`config.mk`:
```
export PLATFORM = ihp-sg13g2
export DESIGN_NAME = axi_sample_bridge
export DESIGN_NICKNAME = d
export VERILOG_FILES = /design/src/rtl/axi_bridge_pkg.sv /design/src/rtl/axi_burst_addr_gen.sv /design/src/rtl/axi_sample_bridge.sv
export SDC_FILE = /design/constraint.sdc
export NUM_CORES = 1
export LEC_CHECK = 0
export ABC_AREA = 0
export BUFFER_PORTS_ARGS = -buffer_cell sg13g2_buf_2
export CAP_MARGIN = 30
export CORE_MARGIN = 20
export CORE_UTILIZATION = 50
export CTS_CLUSTER_DIAMETER = 200
export DETAILED_ROUTE_END_ITERATION = 7
export MAX_ROUTING_LAYER = Metal4
export PLACE_DENSITY_LB_ADDON = 0.3
export REMOVE_ABC_BUFFERS = 1
export SLEW_MARGIN = 5
export SYNTH_ARGS = -nofsm -noshare
export SYNTH_HDL_FRONTEND = slang
export SYNTH_HIERARCHICAL = 1
export SYNTH_SLANG_ARGS = --single-unit
```
`constraint.sdc`:
```
create_clock -name i_clk -period 2.7 [get_ports i_clk]
set_input_delay 0.54 -clock i_clk [delete_from_list [all_inputs] [get_ports i_clk]]
set_output_delay 0.54 -clock i_clk [all_outputs]
set_load 0.01 [all_outputs]
```
`src/rtl/axi_bridge_pkg.sv`:
```
// Shared types and encodings for the AXI4 sample-RAM bridge.
package axi_bridge_pkg;

  typedef enum logic [1:0] {
    ST_IDLE    = 2'd0,
    ST_WR_DATA = 2'd1,
    ST_WR_RESP = 2'd2,
    ST_RD_DATA = 2'd3
  } state_e;

  localparam logic [1:0] BURST_FIXED = 2'b00;
  localparam logic [1:0] BURST_INCR  = 2'b01;
  localparam logic [1:0] BURST_WRAP  = 2'b10;

  localparam logic [1:0] RESP_OKAY   = 2'b00;
  localparam logic [1:0] RESP_SLVERR = 2'b10;

  // Response and last flag travelling alongside each read beat.
  typedef struct packed {
    logic [1:0] resp;
    logic       last;
  } rd_meta_t;

  function automatic logic wrap_len_ok(input logic [7:0] len);
    return (len == 8'd1) || (len == 8'd3) || (len == 8'd7) || (len == 8'd15);
  endfunction

endpackage

```
`src/rtl/axi_burst_addr_gen.sv`:
```
// Burst address generator: latches a burst descriptor, steps one beat at a time,
// and presents the RAM index of the current beat plus a last-beat flag.
module axi_burst_addr_gen
  import axi_bridge_pkg::*;
#(
  parameter int unsigned ADDR_WIDTH = 12
) (
  input  logic                  clk,
  input  logic                  rst_n,
  input  logic                  load_i,
  input  logic                  step_i,
  input  logic [ADDR_WIDTH-1:0] addr_i,
  input  logic [7:0]            len_i,
  input  logic [2:0]            size_i,
  input  logic [1:0]            burst_i,
  output logic [ADDR_WIDTH-1:0] index_o,
  output logic                  last_o,
  output logic                  cfg_err_o
);

  logic [ADDR_WIDTH-1:0] addr_q, addr_d;
  logic [7:0]            len_q, beat_q;
  logic [2:0]            size_q;
  logic [1:0]            burst_q, load_burst;
  logic                  cfg_err_q, load_err;
  logic [ADDR_WIDTH-1:0] step_bytes, wrap_mask, incr_addr;

  // Unsupported wrap lengths and the reserved encoding degrade to INCR with an error.
  always_comb begin
    // NOTE: every always_comb output gets a default first so no path can infer a latch.
    load_burst = burst_i;
    load_err   = 1'b0;
    if (burst_i == 2'b11 || (burst_i == BURST_WRAP && !wrap_len_ok(len_i))) begin
      load_burst = BURST_INCR;
      load_err   = 1'b1;
    end
  end

  assign step_bytes = ADDR_WIDTH'(1) << size_q;
  assign wrap_mask  = ((ADDR_WIDTH'(len_q) + ADDR_WIDTH'(1)) << size_q) - ADDR_WIDTH'(1);
  assign incr_addr  = addr_q + step_bytes;

  always_comb begin
    addr_d = incr_addr;
    case (burst_q)
      BURST_FIXED: addr_d = addr_q;
      BURST_WRAP:  addr_d = (addr_q & ~wrap_mask) | (incr_addr & wrap_mask);
      default:     addr_d = incr_addr;
    endcase
  end

  always_ff @(posedge clk or negedge rst_n) begin
    // NOTE: sequential state uses non-blocking assignments so every flop samples pre-edge values.
    if (!rst_n) begin
      addr_q    <= '0;
      len_q     <= '0;
      beat_q    <= '0;
      size_q    <= '0;
      burst_q   <= BURST_INCR;
      cfg_err_q <= 1'b0;
    end else if (load_i) begin
      addr_q    <= addr_i;
      len_q     <= len_i;
      beat_q    <= '0;
      size_q    <= size_i;
      burst_q   <= load_burst;
      cfg_err_q <= load_err;
    end else if (step_i) begin
      addr_q <= addr_d;
      beat_q <= beat_q + 8'd1;
    end
  end

  assign index_o   = addr_q >> size_q;
  assign last_o    = (beat_q == len_q);
  assign cfg_err_o = cfg_err_q;

endmodule

```
`src/rtl/axi_sample_bridge.sv`:
```
// AXI4 slave bridge to the FFT sample RAM: burst writes load samples, burst reads
// return results once the transform has signalled completion.
module axi_sample_bridge
  import axi_bridge_pkg::*;
#(
  parameter int unsigned SAMPLE_WIDTH = 16,
  parameter int unsigned DATA_WIDTH   = 32,
  parameter int unsigned ADDR_WIDTH   = 12,
  parameter int unsigned ID_WIDTH     = 2
) (
  input  logic                    i_clk,
  input  logic                    i_rstn,
  input  logic [ADDR_WIDTH-1:0]   i_AWADDR,
  input  logic [7:0]              i_AWLEN,
  input  logic [2:0]              i_AWSIZE,
  input  logic [1:0]              i_AWBURST,
  input  logic [ID_WIDTH-1:0]     i_AWID,
  input  logic                    i_AWVALID,
  output logic                    o_AWREADY,
  input  logic [ADDR_WIDTH-1:0]   i_ARADDR,
  input  logic [7:0]              i_ARLEN,
  input  logic [2:0]              i_ARSIZE,
  input  logic [1:0]              i_ARBURST,
  input  logic [ID_WIDTH-1:0]     i_ARID,
  input  logic                    i_ARVALID,
  output logic                    o_ARREADY,
  input  logic [DATA_WIDTH-1:0]   i_WDATA,
  input  logic [DATA_WIDTH/8-1:0] i_WSTRB,
  input  logic                    i_WLAST,
  input  logic                    i_WVALID,
  output logic                    o_WREADY,
  output logic [ID_WIDTH-1:0]     o_BID,
  output logic [1:0]              o_BRESP,
  output logic                    o_BVALID,
  input  logic                    i_BREADY,
  output logic [DATA_WIDTH-1:0]   o_RDATA,
  output logic [ID_WIDTH-1:0]     o_RID,
  output logic [1:0]              o_RRESP,
  output logic                    o_RLAST,
  output logic                    o_RVALID,
  input  logic                    i_RREADY,
  input  logic [DATA_WIDTH-1:0]   i_DATA_FROM_RAM,
  input  logic                    i_CALC_END,
  input  logic [ADDR_WIDTH-1:0]   i_SAMPLES_NUMBER,
  output logic [SAMPLE_WIDTH-1:0] o_SAMPLE_ram,
  output logic [ADDR_WIDTH-1:0]   o_SAMPLE_INDEX_ram,
  output logic                    o_WRITE_ram,
  output logic                    o_READ_ram,
  output logic                    o_DATA_LOADED
);

  state_e                state_q, state_d;
  logic                  alive_q, calc_done_q, wr_err_q, rd_all_issued_q;
  logic [ID_WIDTH-1:0]   id_q;
  logic                  pend_q, rvalid_q, skid_v_q;
  rd_meta_t              pend_meta_q, rmeta_q, skid_meta_q, issue_meta;
  logic [DATA_WIDTH-1:0] rdata_q, skid_data_q, pend_data;

  logic                  idle, aw_hs, ar_hs, w_hs, b_hs, rd_issue, r_hs, rd_done;
  logic                  in_range, strb_ok, beat_err;
  logic [ADDR_WIDTH-1:0] gen_index;
  logic                  gen_last, gen_cfg_err;
  logic                  unused_wdata_hi;

  assign unused_wdata_hi = ^i_WDATA[DATA_WIDTH-1:SAMPLE_WIDTH];

  // alive_q keeps the ready outputs low while reset is asserted.
  assign idle     = (state_q == ST_IDLE) && alive_q;
  assign aw_hs    = idle && i_AWVALID;
  assign ar_hs    = idle && !i_AWVALID && calc_done_q && i_ARVALID;
  assign w_hs     = (state_q == ST_WR_DATA) && i_WVALID;
  assign b_hs     = (state_q == ST_WR_RESP) && i_BREADY;
  assign rd_issue = (state_q == ST_RD_DATA) && !rd_all_issued_q && (!rvalid_q || i_RREADY);
  assign r_hs     = rvalid_q && i_RREADY;
  assign rd_done  = r_hs && rmeta_q.last;

  assign in_range = gen_index < i_SAMPLES_NUMBER;
  assign strb_ok  = &i_WSTRB;
  assign beat_err = !strb_ok || !in_range || (i_WLAST != gen_last) || gen_cfg_err;

  axi_burst_addr_gen #(.ADDR_WIDTH(ADDR_WIDTH)) u_addr_gen (
    .clk      (i_clk),
    .rst_n    (i_rstn),
    .load_i   (aw_hs || ar_hs),
    .step_i   (w_hs || rd_issue),
    .addr_i   (aw_hs ? i_AWADDR  : i_ARADDR),
    .len_i    (aw_hs ? i_AWLEN   : i_ARLEN),
    .size_i   (aw_hs ? i_AWSIZE  : i_ARSIZE),
    .burst_i  (aw_hs ? i_AWBURST : i_ARBURST),
    .index_o  (gen_index),
    .last_o   (gen_last),
    .cfg_err_o(gen_cfg_err)
  );

  always_ff @(posedge i_clk or negedge i_rstn) begin
    if (!i_rstn) state_q <= ST_IDLE;
    else         state_q <= state_d;
  end

  always_comb begin
    state_d = state_q;
    case (state_q)
      ST_IDLE:    if (aw_hs) state_d = ST_WR_DATA;
                  else if (ar_hs) state_d = ST_RD_DATA;
      ST_WR_DATA: if (w_hs && gen_last) state_d = ST_WR_RESP;
      ST_WR_RESP: if (i_BREADY) state_d = ST_IDLE;
      ST_RD_DATA: if (rd_done) state_d = ST_IDLE;
      default:    state_d = ST_IDLE;
    endcase
  end

  always_comb begin
    o_AWREADY          = idle;
    o_ARREADY          = idle && calc_done_q;
    o_WREADY           = (state_q == ST_WR_DATA);
    o_WRITE_ram        = w_hs && strb_ok && in_range;
    o_SAMPLE_ram       = w_hs ? i_WDATA[SAMPLE_WIDTH-1:0] : '0;
    o_SAMPLE_INDEX_ram = (w_hs || rd_issue) ? gen_index : '0;
    o_READ_ram         = rd_issue && in_range;
    o_BVALID           = (state_q == ST_WR_RESP);
    o_BID              = o_BVALID ? id_q : '0;
    o_BRESP            = (o_BVALID && wr_err_q) ? RESP_SLVERR : RESP_OKAY;
    o_DATA_LOADED      = b_hs && !wr_err_q;
  end

  always_comb begin
    issue_meta.resp = (in_range && !gen_cfg_err) ? RESP_OKAY : RESP_SLVERR;
    issue_meta.last = gen_last;
  end

  assign pend_data = (pend_meta_q.resp == RESP_OKAY) ? i_DATA_FROM_RAM : '0;

  always_ff @(posedge i_clk or negedge i_rstn) begin
    if (!i_rstn) begin
      alive_q         <= 1'b0;
      calc_done_q     <= 1'b0;
      wr_err_q        <= 1'b0;
      rd_all_issued_q <= 1'b0;
      id_q            <= '0;
    end else begin
      alive_q <= 1'b1;
      if (aw_hs)           calc_done_q <= 1'b0;
      else if (i_CALC_END) calc_done_q <= 1'b1;
      if (aw_hs)                 wr_err_q <= 1'b0;
      else if (w_hs && beat_err) wr_err_q <= 1'b1;
      if (ar_hs)                     rd_all_issued_q <= 1'b0;
      else if (rd_issue && gen_last) rd_all_issued_q <= 1'b1;
      if (aw_hs)      id_q <= i_AWID;
      else if (ar_hs) id_q <= i_ARID;
    end
  end

  // Read data returns one cycle after issue; the skid slot catches it when the
  // output register is stalled, so issuing on (!RVALID || RREADY) never drops a beat.
  always_ff @(posedge i_clk or negedge i_rstn) begin
    if (!i_rstn) begin
      // NOTE: the data registers are reset too because they drive ports that must read 0 in reset.
      pend_q      <= 1'b0;
      pend_meta_q <= '0;
      rvalid_q    <= 1'b0;
      rdata_q     <= '0;
      rmeta_q     <= '0;
      skid_v_q    <= 1'b0;
      skid_data_q <= '0;
      skid_meta_q <= '0;
    end else begin
      pend_q <= rd_issue;
      if (rd_issue) pend_meta_q <= issue_meta;
      if (!rvalid_q || i_RREADY) begin
        if (skid_v_q) begin
          rdata_q  <= skid_data_q;
          rmeta_q  <= skid_meta_q;
          rvalid_q <= 1'b1;
          skid_v_q <= 1'b0;
        end else if (pend_q) begin
          rdata_q  <= pend_data;
          rmeta_q  <= pend_meta_q;
          rvalid_q <= 1'b1;
        end else begin
          rvalid_q <= 1'b0;
        end
      end else if (pend_q) begin
        skid_data_q <= pend_data;
        skid_meta_q <= pend_meta_q;
        skid_v_q    <= 1'b1;
      end
    end
  end

  assign o_RVALID = rvalid_q;
  assign o_RDATA  = rdata_q;
  assign o_RID    = id_q;
  assign o_RRESP  = rvalid_q ? rmeta_q.resp : RESP_OKAY;
  assign o_RLAST  = rvalid_q && rmeta_q.last;

endmodule
```
# Yosys cells after proc, flatten, opt, wreduce, memory -nomap -nowiden

Cells that the tools add are included.
W data, S select, Z words.

Flip-flop bits (word level): 118
Output and inout bits: 77

Reduce and logical (&&, ||, !) cells: 56
Order comparisons: 1
Mux-type cells: 40
$add $sub $neg: 4
Shift-type cells: 3
Eq/ne operators: 17
Bitwise logic cells: 5

Operators by type and width:

| cell                    | count |
|---|---|
| $mux W32                | 3 |
| $mux W12                | 4 |
| $mux W2                 | 13 |
| $and A12 B12 Y12        | 2 |
| $mux W8                 | 3 |
| $pmux W12 S2            | 1 |
| $logic_and A1 B1 Y1     | 23 |
| $mux W16                | 1 |
| $reduce_bool A2 Y1      | 7 |
| $add A12 B12 Y12        | 1 |
| $lt A12 B12 Y1          | 1 |
| $not A12 Y12            | 1 |
| $or A12 B12 Y12         | 1 |
| $shl A1 B3 Y12 const A  | 1 |
| $shl A12 B3 Y12         | 1 |
| $shr A12 B3 Y12         | 1 |
| $sub A12 B1 Y12 const B | 1 |
| $mux W1                 | 11 |
| $eq A2 B2 Y1 const B    | 5 |
| $logic_or A1 B1 Y1      | 10 |
| $add A8 B1 Y9 const B   | 1 |
| $mux W3                 | 3 |
| $add A8 B1 Y8 const B   | 1 |
| $eq A8 B1 Y1 const B    | 1 |
| 15 further kinds        | 29 |

# Logic depth before layout (Yosys ltp)

Depth after elaboration: 12
Gate-level depth with buffers: 16

# By module

Netlist, hierarchy kept.

Modules (own cells, without submodules):

| module             | area an instance (um^2) | cells an instance | instances |
|---|---|---|---|
| axi_sample_bridge  | 7999.6                  | 512               | 1 |
| axi_burst_addr_gen | 5949.1                  | 447               | 1 |

# Worst setup path after synthesis

OpenSTA, ideal clock, no wires.

Kind: reg2out
From: register u_addr_gen.size_q[0]
To: output port o_WRITE_ram
Buffers on the path: 5
Setup slack: 0.165 ns
Stages on the path, launching flop included: 16
Arrival time: 1.995 ns
Data required time: 2.160 ns
Cells stage by stage: dfrbpq_1 buf_4 buf_4 buf_4 buf_1 buf_1 o21ai_1 mux2_1 nor2_1 a21oi_1 xor2_1 a221oi_1 a221oi_1 a221oi_1 nor3_2 and2_1

Longest elaborated chain between the ends: 3

Ends and longest elaborated chain:

| item                     | line                     | source |
|---|---|---|
| start: declaration       | axi_burst_addr_gen.sv:23 | `logic [2:0] size_q;` |
| start signal: assignment | axi_burst_addr_gen.sv:65 | `size_q <= size_i;` |
| $shr A12 B3 Y12          | axi_burst_addr_gen.sv:74 | `assign index_o = addr_q >> size_q;` |
| named net gen_index[2]   | axi_sample_bridge.sv:61  | `logic [ADDR_WIDTH-1:0] gen_index;` |
| $lt A12 B12 Y1           | axi_sample_bridge.sv:77  | `assign in_range = gen_index < i_SAMPLES_NUMBER;` |
| $logic_and A1 B1 Y1      | axi_sample_bridge.sv:116 | `o_WRITE_ram = w_hs && strb_ok && in_range;` |
| end: declaration         | axi_sample_bridge.sv:47  | `output logic o_WRITE_ram,` |

The timed path passes the listed nets, and every way through them passes these cells.

# Worst setup path after layout

Same ends and word-level chain as after synthesis.

==> metrics.txt <==
first-pass GRT wire length=48.9 mm; Hold Crit Start=skid_data_q[22]; failing checks=max-fanout violations; Crit Reg-Reg Endpoint=u_addr_gen/addr_q[11]; ANT nets after route=0; yosys warns=4; Worst EP arrival=slightly above 2 ns; Global Route Usage Sum=between 10% and 20%; Post-Syn Area=13900 um2; Final nets=~1.4k; Filler cells=about 1.4k; most used cell, CP=a221oi_1; Slew @ Worst Pin=0.404 ns; cell taking the most area after synthesis=dfrbpq_1; clock root buffer=buf_8; Reg2Reg Setup Slack=roughly 0.42 ns; Final TNS setup=0 ns; worst r2r src=u_addr_gen/size_q[0]; CTS clk-pin slew, worst paths=about 0.02 ns; routed length on Metal2=approximately 17 mm; CP Class=flop to output pin; startpoint types=flop; # Max-Cap Violations=0; tap cells=0; leakage power total=721 nW; CP Capture Type=output pin; Worst path max stage delay=~0.32 ns; CP cell instances=buf_1, mux2_1, and2_1, a21oi_2, a21oi_2, xor2_1, a221oi_1, a221oi_1, a221oi_1, nor3_2, and2_1, buf_2; Fmax=between 300 and 400 MHz; Bufs and invs on worst path=2; most frequent cell after synthesis=nor2_1; CTS H-Tree Depth=5; DRC viols=0; final WL=between 30 and 40 mm; initial drt markers=approximately 380; Setup Skew=roughly 0.018 ns; Clock Sinks=approximately 120; share of the clock period used by the worst path=between 90% and 100%; area share of the leading cell type in the synthesized netlist=slightly above 40%; gpl congestion=0.689; io pins=220; hold-critical path depth=2; die width=~210 um; row cnt=43; Hold Fails Final Rpt=0; status=complete, but fails checks; syn_area_per_cell=about 15 um2; initial core utilization=between 50% and 60%; flip-flop and latch count after synthesis=between 100 and 150; Metal4 wire length=roughly 1.1 mm; part of the Yosys area used for sequential elements=about two fifths; minimum clock period=between 2 and 3 ns; cts hold-fix bufs=0; Final HPWL DP=around 25 mm; # diodes=0; pwr dens=around 560 nW/um2; die area=42900 um2; Hold Path Class=flop to flop; grt total ovfl=0; Routed WL per cell=between 20 and 30 um; post-synthesis cell count=959; initial antenna violation count=0; Synth area leaders=dfrbpq_1 (40%), a21oi_1 (6.7%), nor2_1 (6.6%); first drt pass iteration count=5; Die Y=207 um; Slowest-stage cell, CP=a221oi_1; Slew headroom=around 84%; Slew Viols, Final=0; CP required=2.16 ns; max-fanout violation count=1; Hold EP=skid_data_q[22]; Setup Viol. Count Final=0; CP delay by family, top=compound AO/OA/AOI/OAI gates; Num CTS Buffers=49; Metal3 routed WL=13.8 mm; vias in the first global route=~7.6k; core area=around 27000 um2; area post-placement=15700 um2; Longest Clk Path Bufs=3; Worst Reg-to-Reg Cells=12; Vias=between 7k and 8k; DR vias/cell=approximately 6.0; worst vdd ir=8.13 mV; design area=roughly 17000 um2; IO buf count=~200; Commonest cells post-synth=nor2_1 (126), dfrbpq_1 (115), a21oi_1 (103); Main synth FF type=dfrbpq_1; Unique masters post-synth=39; CP Max Fanout=7; Skew-Pair Late Insertion Delay=0.37 ns; CTS tree=built; largest net degree at the start of global routing=17; share of cells above drive strength 1=between 20% and 30%; Area Overhead vs Synth=24.8%
-- layout by cell type (no fill, tap or decap), types with 2 or more instances in the layout --
| cell | n |
|---|---|
| a21oi_1 | 100 |
| nand2_1 | 87 |
| or3_1 | 3 |
| and3_2 | 2 |
| buf_1 | 110 |
| nor4_1 | 14 |
| and3_1 | 4 |
| nand2b_2 | 2 |
| nor3_1 | 14 |
| inv_1 | 38 |
| a221oi_1 | 16 |
| nand2_2 | 3 |
| tielo | 2 |
| nor3_2 | 5 |
| nand4_1 | 13 |
| buf_4 | 3 |
| and4_1 | 2 |
| a21o_1 | 2 |
| nand3_1 | 21 |
| o21ai_1 | 89 |
| dfrbpq_2 | 2 |
| xor2_1 | 11 |
| nand3b_1 | 6 |
| xnor2_1 | 28 |
| nor2_2 | 2 |
| mux2_1 | 46 |
| nor2_1 | 126 |
| dfrbpq_1 | 113 |
| buf_8 | 33 |
| a22oi_1 | 11 |
| a21oi_2 | 3 |
| nand2b_1 | 48 |
| buf_16 | 16 |
| mux4_1 | 3 |
| nor2b_1 | 27 |
| buf_2 | 203 |
| or2_1 | 6 |
| and2_1 | 42 |
-- through the flow --
stage | setup slack, ns | total power [mW] | cells | util [%] | hold slack (ns)
floorplan | 0.120 | 6.01 | 882 | - | 0.263
global placement | 0.302 | 7.19 | 1190 | 58.1 | 0.272
detailed placement | 0.274 | 7.25 | 1190 | 58.1 | 0.278
CTS | 0.00372 | 9.76 | 1253 | 64.0 | 0.284
global route | -0.0169 | 10.4 | 1260 | 64.3 | 0.293
finish | 0.100 | 9.82 | 1260 | 64.3 | 0.282
-- worst min-delay path, delay by kind of cell, from the launching register on --
family	cells	cell delay (ns)
and+or+nand+nor	1	0.04
AOI/OAI and AO/OA	1	0.04
DFF	1	0.17
-- routing by layer --
layer / vias up / part of all wire, % / GRT usage [%]
Metal1: 3949 / - / -
Metal2: 3433 / 54 / 24.6
Metal3: 193 / 43 / 15.4
Metal4: 0 / 3.3 / 0.0837
Metal5: - / 0 / -
-- final cells by class --
class / instances / area [um2] / share of cell area (%)
clock buffers: 49 / 1500 / 8.64
repair buffers: 316 / 2680 / 15.4
clock inverters: 13 / 70.8 / 0.407
multi-input cells: 738 / 7340 / 42.2
flip-flops and latches: 115 / 5640 / 32.4
tie cells: 3 / 21.8 / 0.125
inverters: 26 / 143 / 0.824
-- cell families after synthesis --
logic type | Yosys count | share of synthesized area, %
buf+inv | 104 | 7.00
simple gates | 429 | 26.5
xor+xnor | 39 | 4.06
flops | 115 | 40.4
other cells | 2 | 0.104
compound gates | 221 | 15.2
mux | 49 | 6.80
-- flip-flops by register name, indices dropped and copies added (netlist names), 2 cells and up --
signal              flops
u_addr_gen/len_q        8
rmeta_q                 2
u_addr_gen/size_q       3
u_addr_gen/burst_q      2
o_RDATA                32
u_addr_gen/beat_q       8
u_addr_gen/addr_q      12
skid_meta_q             2
o_RID                   2
skid_data_q            32
state_q                 2
pend_meta_q             2
-- where the power goes --
group / total, mW / switching (mW) / internal (mW)
Sequential: 3.69 / 0.366 / 3.32
Combinational: 3.69 / 2.09 / 1.59
Clock: 2.45 / 0.684 / 1.77
Total: 9.82 / 3.14 / 6.68
-- worst max path at each step --
stage	start	slack, ns	cells past startpoint	endpoint
floorplan	skid_v_q	0.12	3	o_RDATA[0]
global placement	u_addr_gen/size_q[0]	0.30	13	o_WRITE_ram
detailed placement	u_addr_gen/size_q[0]	0.27	13	o_WRITE_ram
CTS	u_addr_gen/size_q[0]	0.004	13	o_WRITE_ram
global route	u_addr_gen/size_q[0]	-0.02	12	o_WRITE_ram
finish	u_addr_gen/size_q[0]	0.10	12	o_WRITE_ram
-- what timing repair did --
item / in CTS / in global routing
endpoints found under the setup margin: 2 / 2
hold endpoints to repair: 0 / 0
setup buffers: 1 / 7
cloned: 0 / 0
gates resized for setup: 3 / 8
pin swaps: 1 / 6
No activity file was read; power rests on OpenSTA's default activity.
